$ cat config.mk
export PLATFORM = ihp-sg13g2
export DESIGN_NAME = keypad_scanner
export DESIGN_NICKNAME = d
export VERILOG_FILES = /design/src/rtl/keypad_scanner.sv
export SDC_FILE = /design/constraint.sdc
export NUM_CORES = 1
export LEC_CHECK = 0
export ABC_AREA = 1
export ABC_CLOCK_PERIOD_IN_PS = 1400
export BUFFER_PORTS_ARGS = -buffer_cell sg13g2_buf_2
export CAP_MARGIN = 40
export CELL_PAD_IN_SITES_DETAIL_PLACEMENT = 1
export CELL_PAD_IN_SITES_GLOBAL_PLACEMENT = 1
export CORE_UTILIZATION = 41
export DETAILED_ROUTE_END_ITERATION = 8
export GPL_TIMING_DRIVEN = 0
export MAX_ROUTING_LAYER = Metal4
export PLACE_DENSITY_LB_ADDON = 0.1
export SLEW_MARGIN = 20
export SYNTH_ARGS = -nofsm -noshare
export SYNTH_HDL_FRONTEND = slang
export SYNTH_SLANG_ARGS = --single-unit
$ cat constraint.sdc
create_clock -name gclock -period 1.4 [get_ports gclock]
set_clock_uncertainty 0.2 [all_clocks]
set_input_delay 0.07 -clock gclock [delete_from_list [all_inputs] [get_ports gclock]]
set_output_delay 0.07 -clock gclock [all_outputs]
set_load 0.02 [all_outputs]
$ cat src/rtl/keypad_scanner.sv
// 4x4 hex keypad scanner: rotates an active-low column strobe, debounces whole
// scan frames and keeps a four-key history that can feed a 4-digit display.
module keypad_scanner #(
  parameter int unsigned SCAN_DIV       = 6250,
  parameter int unsigned DEBOUNCE_SCANS = 4
) (
  input  logic        gclock,
  input  logic        greset,
  input  logic [3:0]  RowIn,
  output logic [3:0]  ColOut,
  output logic [3:0]  keyCode,
  output logic        keyValid,
  output logic        keyHeld,
  output logic [15:0] dataOut
);

  localparam int CW = (SCAN_DIV < 1) ? 1 : $clog2(SCAN_DIV + 1);
  localparam logic [CW-1:0] SCAN_TC = CW'(SCAN_DIV);
  localparam logic [3:0] DB_TARGET = (DEBOUNCE_SCANS < 1)  ? 4'd1  :
                                     (DEBOUNCE_SCANS > 15) ? 4'd15 : 4'(DEBOUNCE_SCANS);

  typedef enum logic [1:0] {
    IDLE,
    DEBOUNCE,
    PRESSED,
    RELEASE
  } state_e;

  logic [CW-1:0] divCnt_q, divCnt_d;
  logic [1:0]    colIdx_q, colIdx_d;
  logic [3:0]    rowMeta_q, rowSync_q;
  logic          accFound_q, accFound_d;
  logic [3:0]    accCode_q, accCode_d;
  state_e        state_q, state_d;
  logic [3:0]    cand_q, cand_d;
  logic [3:0]    dbCnt_q, dbCnt_d;
  logic [3:0]    keyCode_q, keyCode_d;
  logic          keyValid_q, keyValid_d;
  logic          keyHeld_q, keyHeld_d;
  logic [15:0]   data_q, data_d;

  logic          tick;
  logic          frameEnd;
  logic          colHit;
  logic [1:0]    rowIdx;
  logic [3:0]    colCode;
  logic          frameFound;
  logic [3:0]    frameCode;
  logic [3:0]    dbCntInc;
  logic          accept;
  logic          releaseDone;

  assign tick     = (divCnt_q == SCAN_TC);
  assign frameEnd = tick && (colIdx_q == 2'd3);
  assign ColOut   = ~(4'b0001 << colIdx_q);

  always_comb begin
    divCnt_d = tick ? '0 : divCnt_q + CW'(1);
    colIdx_d = tick ? colIdx_q + 2'd1 : colIdx_q;
  end

  // Lowest row wins within the column currently being sampled.
  always_comb begin
    colHit = (rowSync_q != 4'hF);
    rowIdx = 2'd0;
    for (int r = 3; r >= 0; r--) begin
      if (!rowSync_q[r]) rowIdx = 2'(r);
    end
    colCode = {rowIdx, colIdx_q};
  end

  // The earliest column with a closed key owns the frame; later hits are ignored.
  assign frameFound = accFound_q | colHit;
  assign frameCode  = accFound_q ? accCode_q : colCode;

  always_comb begin
    accFound_d = accFound_q;
    accCode_d  = accCode_q;
    if (frameEnd) begin
      accFound_d = 1'b0;
      accCode_d  = 4'd0;
    end else if (tick && !accFound_q && colHit) begin
      accFound_d = 1'b1;
      accCode_d  = colCode;
    end
  end

  assign dbCntInc = (dbCnt_q >= DB_TARGET) ? DB_TARGET : dbCnt_q + 4'd1;

  always_comb begin
    state_d     = state_q;
    cand_d      = cand_q;
    dbCnt_d     = dbCnt_q;
    accept      = 1'b0;
    releaseDone = 1'b0;
    if (frameEnd) begin
      case (state_q)
        IDLE: begin
          if (frameFound) begin
            cand_d = frameCode;
            if (DB_TARGET == 4'd1) begin
              state_d = PRESSED;
              dbCnt_d = 4'd0;
              accept  = 1'b1;
            end else begin
              state_d = DEBOUNCE;
              dbCnt_d = 4'd1;
            end
          end
        end
        DEBOUNCE: begin
          if (!frameFound) begin
            state_d = IDLE;
            dbCnt_d = 4'd0;
          end else if (frameCode == cand_q) begin
            dbCnt_d = dbCntInc;
            if (dbCntInc >= DB_TARGET) begin
              state_d = PRESSED;
              dbCnt_d = 4'd0;
              accept  = 1'b1;
            end
          end else begin
            cand_d  = frameCode;
            dbCnt_d = 4'd1;
          end
        end
        PRESSED: begin
          if (!frameFound) begin
            if (DB_TARGET == 4'd1) begin
              state_d     = IDLE;
              dbCnt_d     = 4'd0;
              releaseDone = 1'b1;
            end else begin
              state_d = RELEASE;
              dbCnt_d = 4'd1;
            end
          end
        end
        RELEASE: begin
          if (frameFound) begin
            state_d = PRESSED;
            dbCnt_d = 4'd0;
          end else begin
            dbCnt_d = dbCntInc;
            if (dbCntInc >= DB_TARGET) begin
              state_d     = IDLE;
              dbCnt_d     = 4'd0;
              releaseDone = 1'b1;
            end
          end
        end
        default: begin
          state_d = IDLE;
          dbCnt_d = 4'd0;
        end
      endcase
    end
  end

  always_comb begin
    keyCode_d  = keyCode_q;
    keyValid_d = accept;
    keyHeld_d  = keyHeld_q;
    data_d     = data_q;
    if (accept) begin
      keyCode_d = frameCode;
      keyHeld_d = 1'b1;
      data_d    = {data_q[11:0], frameCode};
    end else if (releaseDone) begin
      keyHeld_d = 1'b0;
    end
  end

  always_ff @(posedge gclock or posedge greset) begin
    if (greset) begin
      divCnt_q   <= '0;
      colIdx_q   <= 2'd0;
      rowMeta_q  <= 4'hF;
      rowSync_q  <= 4'hF;
      accFound_q <= 1'b0;
      accCode_q  <= 4'd0;
      state_q    <= IDLE;
      cand_q     <= 4'd0;
      dbCnt_q    <= 4'd0;
      keyCode_q  <= 4'd0;
      keyValid_q <= 1'b0;
      keyHeld_q  <= 1'b0;
      data_q     <= 16'd0;
    end else begin
      divCnt_q   <= divCnt_d;
      colIdx_q   <= colIdx_d;
      rowMeta_q  <= RowIn;
      rowSync_q  <= rowMeta_q;
      accFound_q <= accFound_d;
      accCode_q  <= accCode_d;
      state_q    <= state_d;
      cand_q     <= cand_d;
      dbCnt_q    <= dbCnt_d;
      keyCode_q  <= keyCode_d;
      keyValid_q <= keyValid_d;
      keyHeld_q  <= keyHeld_d;
      data_q     <= data_d;
    end
  end

  assign keyCode  = keyCode_q;
  assign keyValid = keyValid_q;
  assign keyHeld  = keyHeld_q;
  assign dataOut  = data_q;

endmodule
==> results of run 1 <==
[state kept, by name, indices dropped and copies added, names as in the netlist]
name and count:
keyValid 1, colIdx_q 2, keyCode 3, cand_q 4
state_q 2, keyHeld 1, rowMeta_q 4, dbCnt_q 2
divCnt_q 13, accCode_q 4, dataOut 13, rowSync_q 4
accFound_q 1
[worst min path at each step]
stage                         to    startpoint
floorplan           rowMeta_q[0]      RowIn[0]
global placement    rowMeta_q[3]      RowIn[3]
detailed placement  rowMeta_q[1]      RowIn[1]
CTS                 rowSync_q[1]  rowMeta_q[1]
global route          dataOut[7]        greset
finish              rowSync_q[1]  rowMeta_q[1]
[stage by stage]
step,hold slack [ns],power [mW],std cells,TNS [ns]
floorplan,-0.07916,2.130,295,0
global placement,-0.02264,2.145,326,-6.531
detailed placement,-0.01931,2.153,338,-9.744
CTS,0.0006204,2.784,390,-1.408
global route,0.003212,2.847,394,-4.527
finish,-0.001416,2.757,394,-1.481
[repair_timing]
| item | CTS | global route |
|---|---|---|
| endpoints found under the hold margin | 5 | 0 |
| hold buffers | 5 | 0 |
| setup buffers | 31 | 6 |
| endpoints found under the setup margin | 32 | 33 |
| pin swaps | 14 | 16 |
| resized for setup | 50 | 21 |
[cell type report]
class,count,area (um^2)
Buffer,7,85.28
Clock buffer,14,166.9
Clock inverter,2,10.89
Fill cell,738,4959
Inverter,52,319.3
Multi-Input combinational cell,182,1689
Sequential cell,54,2660
Timing Repair Buffer,83,838.3
[per-layer routing]
| layer | routed length [um] | part of all wire | vias to the layer above |
|---|---|---|---|
| Metal3 | 3468 | 0.41 | 16 |
| Metal4 | 39 | 0.0046 | 0 |
| Metal2 | 4954 | 0.59 | 929 |
| Metal1 | - | - | 1155 |
| Metal5 | 0 | 0 | - |
[worst max-delay path: stages (launching register included)]
cell	delay, ns
dfrbpq_2	0.20
inv_4	0.03
nand4_1	0.13
nor2_2	0.09
nand3_1	0.10
buf_4	0.10
nor3_2	0.10
nand2_2	0.12
buf_8	0.11
buf_16	0.08
o21ai_1	0.09
[logic make-up after synthesis]
logic type | after synthesis | share of synthesized area
flops | 54 | 0.5777
xor+xnor | 8 | 0.02536
compound gates | 30 | 0.05943
buf+inv | 59 | 0.07964
simple gates | 144 | 0.2579
[power by group through the flow]
stage	logic, mW	registers [mW]	clock network, mW
global placement	0.0438	2.10	0
floorplan	0.0301	2.10	0
detailed placement	0.0524	2.10	0
global route	0.0717	2.07	0.706
CTS	0.0645	2.07	0.649
finish	0.0632	2.07	0.621
[cells in the mapped netlist]
master	instances	area share
a21oi_1	5	0.0099
and2_1	1	0.0020
and4_1	1	0.0032
buf_1	4	0.0063
buf_2	1	0.0020
buf_4	1	0.0032
buf_8	1	0.0052
dfrbpq_1	54	0.58
inv_1	49	0.058
inv_2	3	0.0048
nand2_1	84	0.13
nand2_2	3	0.0071
nand2b_1	1	0.0020
nand3_1	15	0.030
nand3b_1	1	0.0028
nand4_1	7	0.017
nor2_1	15	0.024
nor2_2	5	0.012
nor2b_1	2	0.0040
nor3_1	4	0.0079
nor3_2	2	0.0071
nor4_1	2	0.0048
o21ai_1	25	0.050
or2_1	1	0.0020
xnor2_1	8	0.025
==> out/summary.md, run 1 <==
The layout overhead on the synthesized area is 25.99%, and the via count normalized by instance count is 5.330. The clock drives 54 sinks. Setup repair after global routing could not meet its margin everywhere. Leaving out fill and tap cells, the most frequent cell in the layout is nand2_1. STA classifies the critical path endpoint as a flip-flop.

Measured in cells, the most critical reg-to-reg path has a length of 10. The largest net degree at the start of global routing was 9; the clock slew seen by the registers of the worst setup and hold paths was 0.05 ns. The logs give 0 for the max-fanout violation count and 0 for the final max-slew violation count. The logs give 32 for the top-level port count and 0.5777 for the sequential cell area fraction in the yosys report. Die outline width: 140.7 um. The register-to-register setup slack is -0.09 ns. The slack of the critical path came out at -0.08914 ns. After global routing the overflow that remains totals 0.

The largest vdd supply drop was 12540 uV. The fraction of Metal3 tracks used by global routing came out at 0.08836. The run gives 0.8946 as the worst max-slew margin expressed relative to the limit. The worst setup path is launched from a flip-flop. The number of iterations in the first detailed-routing pass is 4, and the power share of the combinational group is 0.023. The ratio of total power to cell area works out to 477.8 mW/mm^2. Leaving out fill and tap cells, the most frequent cells in the layout are 58 x nand2_1, 46 x dfrbpq_1, 44 x inv_1, 44 x buf_1, 38 x buf_2.

The run finished, with violations left. Counting I/O delays and the setup requirement, the final critical path takes 1.489 ns. The number of buffers added by the clock tree synthesis step is 9. The number of cells traversed by the worst hold path works out to 0. For the clock latency of the later-clocked register in the worst-skew pair, the log shows 0.24 ns. The number of warnings reported in the yosys synthesis log was 1. The most critical setup path has its startpoint at divCnt_q[8]. The Metal2 layer usage reported by global route came out at 0.1713. TritonCTS built the clock tree.

The final hold slack came out at -0.001416 ns. The tools report the origin of the critical flop-to-flop path as divCnt_q[8]. The timing-limited maximum frequency came out at 0.6715 GHz. Summing over every cut layer, the via total after detailed routing is 2100.

Following the worst setup path forward leads to its endpoint at dataOut[7]. The tools report the synthesized net count as 301. The worst min-delay path class is reg2reg. Routability-driven placement finished with a final weighted congestion of 0.5599. The portion of total power attributed to sequential cells came out at 0.752. The number of antenna violations at the first check in global routing is 0, and the cell-internal power is 2.374 mW. The tools report the number of global-route vias before repair as 2278. Register bit total from synthesis: 54.

The share of the cycle needed by the critical path after routing is 1.064, and the row count is 27. In this run the vertical extent of the chip is 140.7 um. The endpoint of the worst register-to-register path was dataOut[7]. The part of the total power dissipated in the clock network was 0.225; the maximum buffer depth of the clock tree was 2.

In this run the remaining antenna-violating nets after routing total 0. For the overall fraction of global-route tracks in use, the log shows 0.08672. For the pin with the worst max-slew slack, the measured transition is 0.2643 ns.

OpenSTA, run right after detailed placement, puts the worst setup slack at -0.5141 ns. The setup path with the least slack is of type reg2reg. The root buffer cell chosen for the clock tree is buf_4. The routed wire length per instance was 21.48 um.

The utilization of the core after routing came out at 0.5378. The Metal4 global-route usage is 0, and the number of input and output port buffers inserted is 31. The cell area that synthesis handed to floorplanning was 0.004580 mm^2. Counting every instance in the synthesized netlist gives 295. The first global-routing pass estimated 13800 um of wire.

For the detailed-route DRC error count, the log shows 0. The mean instance size in the synthesized netlist came out at 15.52 um^2. Once layout is done, the placed cells without fillers occupy 0.005770 mm^2. The number of hold-slack violations in the final timing report was 1; the post-DP HPWL was 6081 um.

Total length of routed wires: 8462 um. After floorplanning, the core was sized to cover 0.01073 mm^2. At the worst endpoint, the required time is 1.31 ns. Across the run, the number of max-cap violations was 0.

The static power due to leakage is 304.5 nW. The flow inserted 0 tap cells. Of all nets on the critical path, the largest fanout is 8.

The fraction of final layout cells sized beyond drive strength 1 is 0.2944, and the net switching share of the total power is 0.1386. The synthesized netlist contains 25 unique library cells. The data arrival time of the critical path was 1.40 ns; the iteration-0 DRC count of the detailed router was 103.

The logs give 0.01979 mm^2 for the area of the die and 0.004952 mm^2 for the cell area after placement. The final reports fail on negative hold slack, negative setup slack. In this run the power spent charging and discharging nets is 0.3820 mW. The starting density of the core is 0.4269, and the number of antenna cells inserted is 0. The count of nets after finishing is 395, and the final setup violation count is 24. After global routing, the most crowded layer is Metal2. For the number of levels in the clock H-tree, the log shows 3.
Note: power is estimated with default switching activity, not from simulation.
==> run 2: changes to the inputs <==
--- a/config.mk
+++ b/config.mk
@@ -16,6 +16,7 @@
 export GPL_TIMING_DRIVEN = 0
 export MAX_ROUTING_LAYER = Metal4
 export PLACE_DENSITY_LB_ADDON = 0.1
+export SETUP_SLACK_MARGIN = 0.05
 export SLEW_MARGIN = 20
 export SYNTH_ARGS = -nofsm -noshare
 export SYNTH_HDL_FRONTEND = slang
==> run 2 against run 1 <==
Against the previous run:
- the run ends with negative setup slack unresolved
- total power rose by 0.21%
- die area is the same
- critical path depth is the same
- wire length increased by 10%
- non-clock buffer count is 16 higher
- highest routed layer unchanged
==> out/summary.md, run 2 (synthesis results as in run 1) <==
The tools report the timing-limited maximum frequency as 0.6554 GHz (-2.4%). The run finished, with violations left. The most common cell after layout, fill and taps aside is nand2_1.

The vertical die dimension came out at 140.7 um (unchanged). TritonCTS built the clock tree. The logs give 410 (+4.1%) for the number of non-filler instances in the completed layout and 0.01073 mm^2 (unchanged) for the standard cell core area. The filler cell count in the final layout was 729 (-1.2%).

The die outline width came out at 140.7 um (unchanged). In the layout the commonest cells are 55 x nand2_1, 51 x buf_1, 44 x dfrbpq_1. The overall fraction of global-route tracks in use was 0.08814 (+0.001424); the placer's final routability congestion estimate was 0.5594 (about the same). The ratio of total power to cell area is 448.8 mW/mm^2 (-6.1%), and the count of antenna-violating nets left after detailed routing is 0 (unchanged). The tools report the area taken by flip-flops and latches as 0.002664 mm^2 (+0.14%). Clock latency of the later-clocked register in the worst-skew pair: 0.24 ns (about the same). The number of iterations in the first detailed-routing pass was 4 (unchanged); the number of input and output port buffers inserted was 31 (unchanged). The logs give -0.4478 ns (+0.06622 ns) for the post-placement worst setup slack and 14240 um (+3.2%) for the wire length of the first global-routing pass. The max-cap check violation count was 0 (unchanged). The tools report the worst max-slew margin expressed relative to the limit as 0.9084 (+0.01386).

The iteration-0 DRC count of the detailed router is 124 (+20%). The total congestion overflow after global routing is 0 (unchanged). The logs give 0.001700 mm^2 (+0.64%) for the footprint of the multi-input gates and 1.30 ns (about the same) for the required time at the endpoint of the critical path. Inserted tap cell count: 0 (unchanged). For the number of antenna violations at the first check in global routing, the log shows 0 (unchanged).

The largest net degree at the start of global routing is 9 (unchanged). Setup repair after global routing could not meet its margin everywhere. The fraction of final layout cells sized beyond drive strength 1 works out to 0.3195 (+0.02510).

In this run the worst hold path is classified as reg2reg. The checks that failed: negative setup slack. The max-fanout violation count is 0 (unchanged), and the maximum fanout count along the critical path is 4 (-4).

The static power due to leakage is 283.9 nW (-6.8%). The share of the cycle needed by the critical path after routing was 1.090 (+0.02626). The logs give -0.1259 ns (-0.03677 ns) for the slack of the critical path and 27 (unchanged) for the row count.

The tools report the count of nets after finishing as 411 (+4.1%). The number of antenna cells inserted is 0 (unchanged), and the routed wire length per instance is 22.71 um (+5.7%). The number of global-route vias before repair is 2285 (+0.31%), and the total length of routed wires is 9310 um (+10%).

For the maximum buffer depth of the clock tree, the log shows 2 (unchanged). The logs give 1.42 ns (+0.02 ns) for the data arrival time of the critical path and 54 (unchanged) for the number of clock sinks. The final setup violation count is 31 (+29%). The tools report the cell at the root of the clock tree as buf_4. The critical path launch point type is a flip-flop.

The minimum clock period after layout was 1.526 ns (+0.03677 ns). The via count was 2192 (+4.4%); the layout overhead on the synthesized area was 34.39%. The run gives 0 (unchanged) as the final max-slew violation count. The setup path with the least slack is of type reg2reg.

Area of the die: 0.01979 mm^2 (unchanged). STA classifies the critical path endpoint as a flip-flop. The starting density of the core was 0.4269 (unchanged); the clock slew seen by the registers of the worst setup and hold paths was 0.05 ns (about the same). The number of levels in the clock H-tree was 3 (unchanged). The number of hold-slack violations in the final timing report was 0 (-1). The tools report the largest vdd supply drop as 5878 uV (-53%). The via count normalized by instance count is 5.346 (+0.31%), and the post-DP HPWL is 5984 um (-1.6%). The number of buffers added by the clock tree synthesis step was 9 (unchanged); the utilization of the core after routing was 0.5737 (+0.03585). The slew of the pin with the lowest slew margin was 0.2296 ns (-0.03475 ns); the total placed cells including tap cells was 338 (unchanged). The run gives 32 (unchanged) as the top-level port count. The logs give -2.441 ns (-0.9602 ns) for the final sum of negative setup slack and 0 (unchanged) for the detailed-route DRC error count.
[run 2: path summary, 6_finish.rpt]
kind                              start      endpoint  slack [ns]  cells after the start
hold reg to reg            rowMeta_q[0]  rowSync_q[0]       0.006                      0
setup / recovery            divCnt_q[4]    dataOut[9]       -0.13                     10
min in group asynchronous        greset  accCode_q[3]        0.04                      3
max in group asynchronous        greset   dataOut[15]        0.60                      4
hold / removal             rowMeta_q[0]  rowSync_q[0]       0.006                      0
setup reg to reg            divCnt_q[4]    dataOut[9]       -0.13                     10
[run 2: critical path, stage by stage (launching register included)]
cell	delay [ns]
dfrbpq_2	0.21
inv_4	0.03
nand4_1	0.13
nor2_2	0.10
nand3_1	0.09
buf_4	0.10
nor3_2	0.09
nand2_2	0.15
buf_8	0.12
buf_8	0.07
o21ai_1	0.10
[run 2: what timing repair did]
| item | 4_1_cts | 5_1_grt |
|---|---|---|
| resized for setup | 56 | 37 |
| hold buffers | 6 | 0 |
| endpoints found under the setup margin | 34 | 36 |
| pin swaps | 22 | 23 |
| hold endpoints to repair | 6 | 0 |
| setup buffers | 33 | 18 |
[run 2: routing by layer]
metal | vias to the layer above | track usage | wire (um)
Metal5 | - | - | 0
Metal1 | 1187 | - | -
Metal2 | 963 | 0.1776 | 5691
Metal4 | 0 | 0 | 179
Metal3 | 42 | 0.08710 | 3440
[run 2: area by class of cell]
type                    count  share of cell area
plain buffers               7             0.01621
multi-input cells         182              0.2762
clock inverters             2            0.001769
flip-flops and latches     54              0.4328
clock buffers              14             0.02712
inverters                  52             0.05307
repair buffers             99              0.1928
[run 2: power by group]
part / internal (mW) / total (mW) / switching [mW]
Clock: 0.282 / 0.622 / 0.340
Combinational: 0.0258 / 0.0677 / 0.0418
Sequential: 2.07 / 2.07 / 0.00318
Total: 2.38 / 2.76 / 0.385
[run 2: through the flow]
step                      instance area (um^2)  hold WS, ns  power, mW
after floorplan                           4594     -0.07916      2.131
after global placement                    4875     -0.02272      2.146
after detailed placement                  4962     -0.01970      2.153
after CTS                                 5797     0.009295      2.775
after global routing                      6154      0.01944      2.856
final                                     6154     0.005764      2.762
